--- config.mk ---
export PLATFORM = ihp-sg13g2
export DESIGN_NAME = instruction_fetch_stage
export DESIGN_NICKNAME = d
export VERILOG_FILES = /design/src/rtl/instruction_fetch_stage.sv
export SDC_FILE = /design/constraint.sdc
export NUM_CORES = 1
export LEC_CHECK = 0
export ABC_CLOCK_PERIOD_IN_PS = 3300
export BUFFER_PORTS_ARGS = -buffer_cell sg13g2_buf_2
export CAP_MARGIN = 20
export CORE_AREA = 25 25 210 195
export DETAILED_ROUTE_END_ITERATION = 7
export DIE_AREA = 0 0 235 220
export PLACE_DENSITY = 0.75
export SLEW_MARGIN = 0
export SYNTH_ARGS = -nofsm -noshare
export SYNTH_HDL_FRONTEND = slang
export SYNTH_SLANG_ARGS = --single-unit
--- constraint.sdc ---
create_clock -name clock -period 3.3 [get_ports clock]
set_input_delay 0 -clock clock [delete_from_list [all_inputs] [get_ports clock]]
set_output_delay 0 -clock clock [all_outputs]
set_load 0.005 [all_outputs]
--- src/rtl/instruction_fetch_stage.sv ---
// instruction_fetch_stage: producer side of the IF/ID interface.
// Owns the PC, fetches from instruction memory over a req/ack handshake,
// and presents {instruction, PC+4, valid} to IF/ID, which samples on the
// falling edge. All state changes happen on the rising edge only.
// Honours stall (hold outputs) and redirect (flush, refetch at target,
// discard any response still in flight).
// Optional macro IF_PERF_COUNT_EN adds perf_fetched / perf_discarded.
module instruction_fetch_stage #(
  parameter logic [31:0] RESET_PC = 32'h0000_0000,
  parameter logic [31:0] NOP_WORD = 32'h0000_0000
) (
  input  logic        clock,
  input  logic        reset,
  input  logic        stall,
  input  logic        redirect,
  input  logic [31:0] redirect_pc,
  output logic        imem_req,
  output logic [31:0] imem_addr,
  input  logic        imem_ack,
  input  logic [31:0] imem_rdata,
  output logic [31:0] instrucao_out,
  output logic [31:0] pc_somado_out,
`ifdef IF_PERF_COUNT_EN
  output logic [31:0] perf_fetched,
  output logic [31:0] perf_discarded,
`endif
  output logic        valid_out
);

  typedef enum logic [1:0] {
    IDLE    = 2'd0,
    FETCH   = 2'd1,
    HOLD    = 2'd2,
    DISCARD = 2'd3
  } state_t;

  localparam logic [31:0] ALIGN_MASK = 32'hFFFF_FFFC;

  state_t      r_state;
  logic [31:0] r_pc;
  logic [31:0] r_addr;
  logic [31:0] r_buf_instr;
  logic [31:0] r_buf_pc4;
  logic [31:0] r_instr;
  logic [31:0] r_pc4;
  logic        r_valid;

  logic        w_done;
  logic [31:0] w_target;
  logic [31:0] w_addr_inc;
  logic [31:0] w_discard_pc;

  // Request is a pure decode of the registered state, so it is stable all cycle.
  assign imem_req      = (r_state == FETCH) || (r_state == DISCARD);
  assign imem_addr     = r_addr & ALIGN_MASK;
  assign w_done        = imem_req && imem_ack;
  assign w_target      = redirect_pc & ALIGN_MASK;
  assign w_addr_inc    = (r_addr & ALIGN_MASK) + 32'd4;
  // While discarding, a redirect only retargets where fetching resumes.
  assign w_discard_pc  = redirect ? w_target : r_pc;

  assign instrucao_out = r_instr;
  assign pc_somado_out = r_pc4;
  assign valid_out     = r_valid;

  // Fetch FSM: state, PC, request address and the registered IF/ID outputs.
  always_ff @(posedge clock or posedge reset) begin
    if (reset) begin
      r_state <= IDLE;
      r_pc    <= RESET_PC & ALIGN_MASK;
      r_addr  <= RESET_PC & ALIGN_MASK;
      r_instr <= NOP_WORD;
      r_pc4   <= 32'd0;
      r_valid <= 1'b0;
    end else begin
      // A redirect flushes the outputs in every state, even under stall;
      // otherwise a consumed edge with nothing new presents a bubble.
      if (redirect || !stall) begin
        r_instr <= NOP_WORD;
        r_pc4   <= 32'd0;
        r_valid <= 1'b0;
      end
      case (r_state)
        IDLE: begin
          r_state <= FETCH;
          if (redirect) begin
            r_pc   <= w_target;
            r_addr <= w_target;
          end else begin
            r_addr <= r_pc;
          end
        end
        FETCH: begin
          if (redirect) begin
            r_pc <= w_target;
            // A response landing on the redirect edge is simply dropped;
            // otherwise the old request must still be drained first.
            if (w_done) begin
              r_addr  <= w_target;
              r_state <= FETCH;
            end else begin
              r_state <= DISCARD;
            end
          end else if (w_done) begin
            r_pc <= w_addr_inc;
            if (!stall) begin
              r_instr <= imem_rdata;
              r_pc4   <= w_addr_inc;
              r_valid <= 1'b1;
              r_addr  <= w_addr_inc;
            end else begin
              r_state <= HOLD;
            end
          end
        end
        HOLD: begin
          if (redirect) begin
            r_pc    <= w_target;
            r_addr  <= w_target;
            r_state <= FETCH;
          end else if (!stall) begin
            r_instr <= r_buf_instr;
            r_pc4   <= r_buf_pc4;
            r_valid <= 1'b1;
            r_addr  <= r_pc;
            r_state <= FETCH;
          end
        end
        DISCARD: begin
          r_pc <= w_discard_pc;
          if (w_done) begin
            r_addr  <= w_discard_pc;
            r_state <= FETCH;
          end
        end
        default: r_state <= IDLE;
      endcase
    end
  end

  // Hold buffer captures a response that arrives while IF/ID is stalled.
  always_ff @(posedge clock) begin
    if (r_state == FETCH && w_done && stall && !redirect) begin
      r_buf_instr <= imem_rdata;
      r_buf_pc4   <= w_addr_inc;
    end
  end

`ifdef IF_PERF_COUNT_EN
  logic w_load_valid;
  logic w_drop;

  assign w_load_valid = !redirect && !stall &&
                        ((r_state == FETCH && w_done) || (r_state == HOLD));
  assign w_drop       = w_done &&
                        ((r_state == DISCARD) || (r_state == FETCH && redirect));

  // Free-running event counters, wrapping at 2^32.
  always_ff @(posedge clock or posedge reset) begin
    if (reset) begin
      perf_fetched   <= 32'd0;
      perf_discarded <= 32'd0;
    end else begin
      if (w_load_valid) perf_fetched   <= perf_fetched + 32'd1;
      if (w_drop)       perf_discarded <= perf_discarded + 32'd1;
    end
  end
`endif

endmodule

**Word-level counts from Yosys, hierarchy flattened**

Index checks and enable logic that the tools add are counted.

- Add/sub/neg operators: 1
- Equality and inequality tests: 9
- Mux-type cells: 40
- Reduce and logical (&&, ||, !) cells: 12

Operator list:

| operator | number |
|---|---|
| $mux 32 | 22 |
| $pmux 32 s2 | 3 |
| $pmux 32 s4 | 1 |
| $add 32x3->32 const B | 1 |
| $mux 2 | 7 |
| $ne 3x3->1 const B | 4 |
| $pmux 2 s4 | 1 |
| $reduce_and 4->1 | 2 |
| $mux 1 | 5 |
| $eq 2x2->1 const B | 2 |
| $logic_and 1x1->1 | 4 |
| $ne 2x2->1 const B | 2 |
| $reduce_or 3->1 | 1 |
| $eq 2x1->1 const B | 1 |
| $logic_not 1->1 | 2 |
| $logic_not 2->1 | 1 |
| $logic_or 1x1->1 | 2 |
| $pmux 1 s2 | 1 |

- Register bits after elaboration: 195
- Input bits: 69
- Word-level logic and storage cells: 70

**Logic depth before layout (Yosys ltp)**

Gate-level depths: netlist of run 1.

- Depth in word-level cells: 7
- Mapped depth: 9
- Gate-level depth less buffers: 5

**Worst setup path before layout of run 1**

Ideal clock, no wire load.

- Path type: flip-flop to flip-flop
- From: reg r_addr[3]
- To: reg r_pc4[25], in the netlist pc_somado_out[25]
- Library setup time: 0.129 ns
- Arrival: 1.244 ns
- Data required time: 3.171 ns
- Setup slack: 1.927 ns
- Cell stages (with the launch flop): 10
- Path buffers: 4
- Period minus slack after synthesis: 1.373 ns
- Cells stage by stage: dfrbpq_1 -> buf_8 -> nand4_1 -> buf_4 -> or4_1 -> buf_4 -> or4_1 -> buf_2 -> xnor2_1 -> o21ai_1

- Longest elaborated chain between the ends: 5

RTL lines:

| element | RTL line | text |
|---|---|---|
| start, declared | 41 | `logic [31:0] r_addr;` |
| start signal, assigned | 71 | `r_addr <= RESET_PC & ALIGN_MASK;` |
| start signal, assigned | 88 | `r_addr <= w_target;` |
| start signal, assigned | 90 | `r_addr <= r_pc;` |
| $add 32x3->32 | 58 | `assign w_addr_inc = (r_addr & ALIGN_MASK) + 32'd4;` |
| $mux 32 | 106 | `if (!stall) begin` |
| $mux 32 | 104 | `end else if (w_done) begin` |
| $mux 32 | 94 | `if (redirect) begin` |
| $pmux 32 s2 | 83 | `case (r_state)` |
| end signal, assigned | 108 | `r_pc4 <= w_addr_inc;` |
| end signal, assigned | 123 | `r_pc4 <= r_buf_pc4;` |
| end, declared | 45 | `logic [31:0] r_pc4;` |

No other way between the ends.
A chain may end at the register's enable or synchronous reset.

**Worst setup path in the final report of run 1**

- From: reg r_addr[3]
- To: reg r_pc[22]

- Longest elaborated chain between the ends: 4

RTL lines:

| element | RTL line | text |
|---|---|---|
| $add 32x3->32 | 58 |  |
| $mux 32 | 104 |  |
| $mux 32 | 94 |  |
| $pmux 32 s2 | 83 |  |
| end signal, assigned | 87 | `r_pc <= w_target;` |
| end signal, assigned | 95 | `r_pc <= w_target;` |
| end signal, assigned | 105 | `r_pc <= w_addr_inc;` |
| end, declared | 40 | `logic [31:0] r_pc;` |

No other way between the ends. The select of a mux whose other input is x is not followed.

==> results.toml, run 1 <==
[sta]
hold_violations = 0
drv_slew = 0
fin_ws_ps = 1200
setup_tns_ps = 0
drv_fanout = 1
finalSetupViolCount = 0
finClkSkew_ps = 6.84
worst_pin_slew_ps = 493
relSlewSlack = 0.803
period_minus_slack_ps = 2100
timing.fmax_ghz = 0.477
grt_setup_unrepaired = "false"
holdWs_ps = 189
period_share = 0.635

[yosys]
mappedNetlistArea_um2 = 16700
synth-seq-cells = 189
yosysTopAreaCell = "dfrbpq_1"
ys.flop_type = "dfrbpq_1"
netlist-cell-type-count = 31
yosys-top-cells-area = "dfrbpq_1 (55%), a22oi_1 (5.7%), o21ai_1 (5.7%)"
ys_warn_count = 1
ys_seq_area_frac = 0.555
yosys.area.top_type_share = 0.555
synthCells = 932
synth.avg_cell_area_um2 = 17.9

[finish]
antenna_cells = 0
layout_common_cells = "dfrbpq_1 (189), buf_2 (163), buf_1 (109)"
final_common_cell = "dfrbpq_1"
fin_area_um2 = 21100
area_delta_synth_final_pct = 26.6
final_cells = 1287
drive_gt1_frac = 0.167
nNetsFinal = 1355

[place]
pre_cts_ws_ps = 1200
dp_cells = 1169
placed_cell_area_um2 = 18500
gp_congestion = 0.556
hpwl_um = 28400
io_buffers = 162

[power]
ir_drop_uv = 4560
p_int_mw = 5.50
seq_power_share = 0.564
cellLeakagePower_nw = 762
p_clk_frac = 0.312
switching_share = 0.198
powerDensity_nw_per_um2 = 324
comb_power_share = 0.124
switchingPower_mw = 1.36

[worst_setup_path]
rr_worst_depth = 7
worst-setup-path-type = "flop to flop"
cp.required_ps = 3530
start_kind = "flop"
crit_chain = "nand4_1 > nor4_2 > buf_1 > buf_1 > nand4_1 > xnor2_1 > a221oi_1"
critical_path.max_stage_delay_ps = 460
slowest_stage = "nand4_1"
reg2reg_to = "r_pc[22]"
path_max_fanout = 8
reg2reg_slack_ps = 1200
crit_arrival_ps = 2330
r2r_start = "r_addr[3]"
endpoint_kind = "flop"

[cts]
clock_latency_ps = 370
cts_tree = "done"
path_clk_slew_ps = 30
clock-root-buffer = "buf_8"
htree_levels = 5
cts_sinks = 189
cts_made_buffers = 49
cts_buffer_depth = 3
cts_resized = 0

[outcome]
status = "finished, violations left"
violations = "max-fanout violations"

[die]
die_area_um2 = 51700
fp.coreArea_um2 = 30700
die_w_um = 235
die_h_um = 220
tapCellCount = 0
rows = 44
initial_core_util = 0.545
ios = 167

[global_routing]
grt_use_metal3 = 0.162
overflow = 0
grt_pass1_wl_um = 58500
grt_pass1_vias = 8304
antenna_found_initial = 0
busiest_layer = "Metal2"
grt_start_max_net_pins = 17
grt_use_metal4 = 0
grt.metal2_usage = 0.233
grt_use_total = 0.0969

[route]
wire_per_inst_um = 29.8
drt-pass1-iter-count = 4
routed_wl_um = 38300
drtAntennaViolNets = 0
remaining_drc_errors = 0
num_vias = 7997
vias_per_cell = 6.21
drt_iter0_drc = 377

[min_path]
holdPathEnd = "instrucao_out[6]"
worstHoldStart = "imem_rdata[6]"
min_path_type = "input pin to flop"
hold_depth = 4

[run]
cap_violations = 0
-- critical path, delay by kind of cell, from the launching register on --
kind	cells	cell delay, ps
AO/OA/AOI/OAI	1	130
XOR/XNOR	1	180
buffers and inverters	2	430
flip-flops	1	250
AND/OR/NAND/NOR	3	970
-- layer usage --
layer,up-vias,wire (um)
Metal3,178,17600
Metal2,3727,19600
Metal5,-,34
Metal1,4090,-
Metal4,2,1090
-- timing repair --
item | 4_1_cts | 5_1_grt
hold buffers | 66 | 0
setup buffers | 0 | 0
hold endpoints to repair | 130 | 0
-- power by group through the flow --
stage	combinational, mW	sequential [mW]	clock [mW]
3_5_place_dp	0.792	3.89	0
6_report	0.848	3.87	2.14
4_1_cts	0.849	3.87	2.15
2_1_floorplan	0.577	3.81	0
3_3_place_gp	0.771	3.87	0
5_1_grt	0.943	3.90	2.25
-- kinds of logic (layout without fill, tap and decap cells) --
| family | after synthesis | after routing | synth area share |
|---|---|---|---|
| AND/OR/NAND/NOR | 225 | 225 | 0.121 |
| buffers and inverters | 150 | 443 | 0.0694 |
| multiplexers | 49 | 49 | 0.0532 |
| other | 2 | 64 | 0.000869 |
| AO/OA/AOI/OAI | 283 | 283 | 0.171 |
| XOR/XNOR | 34 | 34 | 0.0296 |
| flip-flops | 189 | 189 | 0.555 |
-- state kept, by name, summed over array words and instances, names as in the netlist --
register       count
instrucao_out     32
pc_somado_out     32
r_buf_instr       32
r_addr            30
r_buf_pc4         30
r_pc              30
r_state            2
valid_out          1
-- stage by stage --
step                      utilization  power [mW]
after floorplan                     -        4.39
after global placement          0.605        4.64
after detailed placement        0.605        4.68
after CTS                       0.690        6.87
after global routing            0.690        7.09
final                           0.690        6.86
-- how the worst max path moves through the flow --
stage                         start  slack, ps          endpoint  depth (start not counted)
after floorplan               reset        920  instrucao_out[0]                          1
after CTS                 r_addr[3]       1220          r_pc[22]                          7
final                     r_addr[3]       1200          r_pc[22]                          7
after detailed placement  r_addr[3]       1200          r_pc[22]                          7
after global placement    r_addr[4]       1280          r_pc[22]                          7
after global routing      r_addr[2]       1030     r_buf_pc4[22]                          7
-- final cells by class --
class | instances | area [um^2]
tie cells | 64 | 464
clock buffers | 49 | 1500
inverters | 53 | 288
repair buffers | 338 | 3350
flip-flops and latches | 189 | 9260
fillers | 1368 | 9510
multi-input cells | 591 | 6270
clock inverters | 3 | 16.3
-- synth_stat cells, types with 2 or more instances --
library cell  instances
a21o_1               12
a21oi_1              63
a221oi_1             16
a22oi_1              88
and2_1               16
and3_1                7
and4_1                3
buf_1                57
buf_2                31
buf_4                 4
buf_8                 5
dfrbpq_1            189
inv_1                53
mux2_1               49
nand2_1              38
nand2b_1             10
nand3_1              19
nand3b_1              3
nand4_1              20
nor2_1               63
nor2b_1              20
nor3_1                8
nor4_1                8
nor4_2                2
o21ai_1             104
or4_1                 7
xnor2_1              24
xor2_1               10
No activity file was read; power rests on OpenSTA's default activity.
==> inputs of run 2 (changes only) <==
--- a/config.mk
+++ b/config.mk
@@ -5,13 +5,13 @@
 export SDC_FILE = /design/constraint.sdc
 export NUM_CORES = 1
 export LEC_CHECK = 0
-export ABC_CLOCK_PERIOD_IN_PS = 3300
+export ABC_CLOCK_PERIOD_IN_PS = 1860
 export BUFFER_PORTS_ARGS = -buffer_cell sg13g2_buf_2
 export CAP_MARGIN = 20
-export CORE_AREA = 25 25 210 195
+export CORE_AREA = 25 25 217 201
 export DETAILED_ROUTE_END_ITERATION = 7
-export DIE_AREA = 0 0 235 220
-export PLACE_DENSITY = 0.75
+export DIE_AREA = 0 0 242 226
+export PLACE_DENSITY = 0.74
 export SLEW_MARGIN = 0
 export SYNTH_ARGS = -nofsm -noshare
 export SYNTH_HDL_FRONTEND = slang
==> constraint.sdc (replaced) <==
create_clock -name clock -period 1.86 [get_ports clock]
set_input_delay 0 -clock clock [delete_from_list [all_inputs] [get_ports clock]]
set_output_delay 0 -clock clock [all_outputs]
set_load 0.005 [all_outputs]
==> run 2 against run 1 <==
Against the previous run: the run still ends with max-fanout violations unresolved; final area grew 0.71%; critical endpoint is now r_pc[31]; critical path depth is the same; global-route usage decreased by 0.11 points; sequential share of layout area decreased by 0.31 points; combinational power up 83%; worst hold slack worse by 94 ps.
==> results.toml, run 2 (synthesized netlist as in run 1, its figures left out) <==
[outcome]
status = "finished, violations left"
violations = "max-fanout violations"

[global_routing]
grt_pass1_vias = 8525
grt_use_total = 0.0957
grt_pass1_wl_um = 60800
overflow = 0
antenna_found_initial = 0
grt_start_max_net_pins = 17

[sta]
finClkSkew_ps = 4.73
drv_fanout = 1
period_minus_slack_ps = 1660
setup_tns_ps = 0
finalSetupViolCount = 0
worst_pin_slew_ps = 339
grt_setup_unrepaired = "false"
relSlewSlack = 0.865
holdWs_ps = 95.4
fin_ws_ps = 198
drv_slew = 0
period_share = 0.894
hold_violations = 0
timing.fmax_ghz = 0.602

[die]
ios = 167
fp.coreArea_um2 = 33300
rows = 46
initial_core_util = 0.501
die_w_um = 242
tapCellCount = 0
die_h_um = 226
die_area_um2 = 54700

[route]
wire_per_inst_um = 30.6
drt_iter0_drc = 492
vias_per_cell = 6.29
wl_metal4_um = 1130
num_vias = 8198
routed_wl_um = 39900
wl_metal2_um = 20000
drt-pass1-iter-count = 5
wl_metal3_um = 18700
drtAntennaViolNets = 0
remaining_drc_errors = 0

[cts]
postCtsSetupRepairBufs = 0
path_clk_slew_ps = 30
htree_levels = 5
cts_tree = "done"
clock_latency_ps = 370
cts_sinks = 189
cts_made_buffers = 49
clock-root-buffer = "buf_8"
cts_buffer_depth = 3

[worst_setup_path]
path_max_fanout = 8
rr_worst_depth = 7
crit_arrival_ps = 1890
cp.required_ps = 2090
endpoint_kind = "flop"
start_kind = "flop"
worst-setup-path-type = "flop to flop"

[place]
io_buffers = 162
gp_congestion = 0.562
hpwl_um = 29700
pre_cts_ws_ps = 240
dp_cells = 1186
placed_cell_area_um2 = 18700

[finish]
final_util = 0.640
nNetsFinal = 1372
final_cells = 1304
final_common_cell = "dfrbpq_1"
fin_area_um2 = 21300
nFillCells = 1560
area_delta_synth_final_pct = 27.5
drive_gt1_frac = 0.176
antenna_cells = 0
layout_common_cells = "dfrbpq_1 (189), buf_2 (177), buf_1 (112)"

[power]
powerDensity_nw_per_um2 = 575
cellLeakagePower_nw = 918
power_mw = 12.2
ir_drop_uv = 10600

[run]
cap_violations = 0

[min_path]
min_path_type = "input pin to asynchronous set/reset pin"
[run 2: final timing paths]
kind / start / to / slack, ps
min in group clock: imem_rdata[3] / instrucao_out[3] / 190
worst max register to register: r_addr[4] / r_pc[31] / 200
max in group asynchronous: reset / r_addr[31] / 1330
worst min register to register: pc_somado_out[1] / pc_somado_out[1] / 270
worst min-delay path: reset / r_pc[29] / 100
worst max-delay path: r_addr[4] / r_pc[31] / 200
[run 2: timing repair]
action,4_1_cts,5_1_grt
endpoints found under the hold margin,123,0
gates resized for setup,0,0
hold buffers,66,0
[run 2: power by group]
group / switching (mW) / internal (mW) / total (mW)
logic: 0.822 / 0.729 / 1.55
registers: 0.375 / 6.49 / 6.86
clock network: 1.27 / 2.56 / 3.82
[run 2: metal layers]
layer   up-vias  track usage  part of all wire
Metal5        -            0                 0
Metal1     4142            -                 -
Metal3      194        0.162              0.47
Metal2     3862        0.227              0.50
Metal4        0      0.00103             0.028
[run 2: final cells by class]
class                      instances  area [um^2]  share of cell area
multi-input combinational        591         6270               0.294
inverter                          53          290              0.0136
tie                               64          464              0.0218
clock inverter                     3         16.3            0.000767
sequential                       189         9260               0.435
clock buffer                      49         1500              0.0706
timing repair buffer             355         3500               0.164
[run 2: critical path, stage by stage (launching register included)]
cell and delay, ps:
dfrbpq_1 240, nand4_1 150, buf_1 190, nor4_2 290
buf_2 180, nand4_1 130, xor2_1 170, a221oi_1 170
==> inputs of run 3 (changes only) <==
--- a/config.mk
+++ b/config.mk
@@ -5,13 +5,13 @@
 export SDC_FILE = /design/constraint.sdc
 export NUM_CORES = 1
 export LEC_CHECK = 0
-export ABC_CLOCK_PERIOD_IN_PS = 1860
+export ABC_CLOCK_PERIOD_IN_PS = 1840
 export BUFFER_PORTS_ARGS = -buffer_cell sg13g2_buf_2
 export CAP_MARGIN = 20
-export CORE_AREA = 25 25 217 201
+export CORE_AREA = 25 25 210 195
 export DETAILED_ROUTE_END_ITERATION = 7
-export DIE_AREA = 0 0 242 226
-export PLACE_DENSITY = 0.74
+export DIE_AREA = 0 0 235 220
+export PLACE_DENSITY = 0.75
 export SLEW_MARGIN = 0
 export SYNTH_ARGS = -nofsm -noshare
 export SYNTH_HDL_FRONTEND = slang
==> constraint.sdc (replaced) <==
create_clock -name clock -period 1.84 [get_ports clock]
set_input_delay 0 -clock clock [delete_from_list [all_inputs] [get_ports clock]]
set_output_delay 0 -clock clock [all_outputs]
set_load 0.005 [all_outputs]
==> run 3 against run 2 <==
Against the previous run: the flow still finishes with violations (max-fanout violations); wire length decreased by 0.54%; sequential power up 1%; worst hold slack lost 80 ps.
==> results.toml, run 3 (synthesized netlist as in run 1, its figures left out) <==
[outcome]
status = "finished, violations left"
violations = "max-fanout violations"

[sta]
worst_pin_slew_ps = 351
period_minus_slack_ps = 1720
finClkSkew_ps = 9.34
grt_setup_unrepaired = "false"
timing.fmax_ghz = 0.583
hold_violations = 0
setup_tns_ps = 0
holdWs_ps = 15.5
finalSetupViolCount = 0
fin_ws_ps = 123
period_share = 0.933
drv_slew = 0
relSlewSlack = 0.860
drv_fanout = 1

[run]
cap_violations = 0

[die]
ios = 167
initial_core_util = 0.545
die_h_um = 220
fp.coreArea_um2 = 30700
rows = 44
tapCellCount = 0
die_area_um2 = 51700
die_w_um = 235

[global_routing]
antenna_found_initial = 0
grt_pass1_wl_um = 60300
grt_pass1_vias = 8450
overflow = 0
grt_use_total = 0.101
grt_start_max_net_pins = 17

[worst_setup_path]
reg2reg_slack_ps = 120
endpoint_kind = "flop"
path_max_fanout = 8
cp.required_ps = 2070
start_kind = "flop"
r2r_start = "r_addr[3]"
crit_chain = "nand4_1 > nor4_2 > buf_2 > buf_1 > nand4_1 > xnor2_1 > a221oi_1"
worst-setup-path-type = "flop to flop"
crit_path_start = "r_addr[3]"
slowest_stage = "nand4_1"
crit_arrival_ps = 1940
cpMostUsedCell = "nand4_1"
rr_worst_depth = 7
reg2reg_to = "r_pc[22]"
critical_path.max_stage_delay_ps = 270

[route]
num_vias = 8282
drt_iter0_drc = 538
drt-pass1-iter-count = 5
wire_per_inst_um = 30.4
routed_wl_um = 39700
remaining_drc_errors = 0
drtAntennaViolNets = 0
vias_per_cell = 6.35

[cts]
cts_made_buffers = 49
clock-root-buffer = "buf_8"
cts_buffer_depth = 3
path_clk_slew_ps = 30
cts_sinks = 189
htree_levels = 5
clock_latency_ps = 380
cts_resized = 0
cts_tree = "done"

[min_path]
holdPathEnd = "r_addr[29]"
min_path_type = "input pin to flop"
worstHoldStart = "redirect"
hold_depth = 4

[place]
pre_cts_ws_ps = 183
io_buffers = 162
hpwl_um = 29200
gp_congestion = 0.562
placed_cell_area_um2 = 18800
dp_cells = 1188

[finish]
drive_gt1_frac = 0.179
fin_area_um2 = 21300
final_common_cell = "dfrbpq_1"
antenna_cells = 0
final_cells = 1304
nNetsFinal = 1372
area_delta_synth_final_pct = 27.7
final_util = 0.695
layout_common_cells = "dfrbpq_1 (189), buf_2 (175), buf_1 (111)"

[power]
cellLeakagePower_nw = 754
ir_drop_uv = 4790
powerDensity_nw_per_um2 = 580
power_mw = 12.4
## run 3: changes by cell type in the layout (fill, tap and decap cells not counted), sizes merged
cell         delta
buf             +2
dlygate4sd3     -2
## run 3: routing by layer
layer | part of all wire | wire [um] | track usage
Metal4 | 0.029 | 1150 | 0.000592
Metal5 | 0.0011 | 42 | 0
Metal2 | 0.51 | 20400 | 0.244
Metal3 | 0.46 | 18100 | 0.168
## run 3: how the worst max path moves through the flow
| stage | cells after the start | slack [ps] | endpoint |
|---|---|---|---|
| 2_1_floorplan | 9 | 470 | pc_somado_out[25] |
| 3_3_place_gp | 7 | 240 | pc_somado_out[24] |
| 3_5_place_dp | 7 | 180 | r_pc[22] |
| 4_1_cts | 7 | 150 | r_pc[22] |
| 5_1_grt | 7 | 30 | r_pc[22] |
| 6_report | 7 | 120 | r_pc[22] |
## run 3: final cells by class
cell class,instances,area (um^2)
Clock buffer,49,1500
Clock inverter,3,16.3
Fill cell,1357,9340
Inverter,53,290
Multi-Input combinational cell,591,6270
Sequential cell,189,9260
Tie cell,64,464
Timing Repair Buffer,355,3520
## run 3: worst max-delay path, delay by kind of cell (launching register included)
family,cells,cell delay (ps)
flops,1,250
xor+xnor,1,190
buf+inv,2,350
simple gates,3,610
compound gates,1,160
## run 3: report_power, final
part           total [mW]  switching, mW  internal, mW
logic                1.56          0.822         0.735
registers            6.94          0.380          6.56
clock network        3.87           1.29          2.59
## run 3: repair_timing
item | 4_1_cts | 5_1_grt
hold buffers | 64 | 0
endpoints found under the hold margin | 124 | 0
setup buffers | 0 | 0
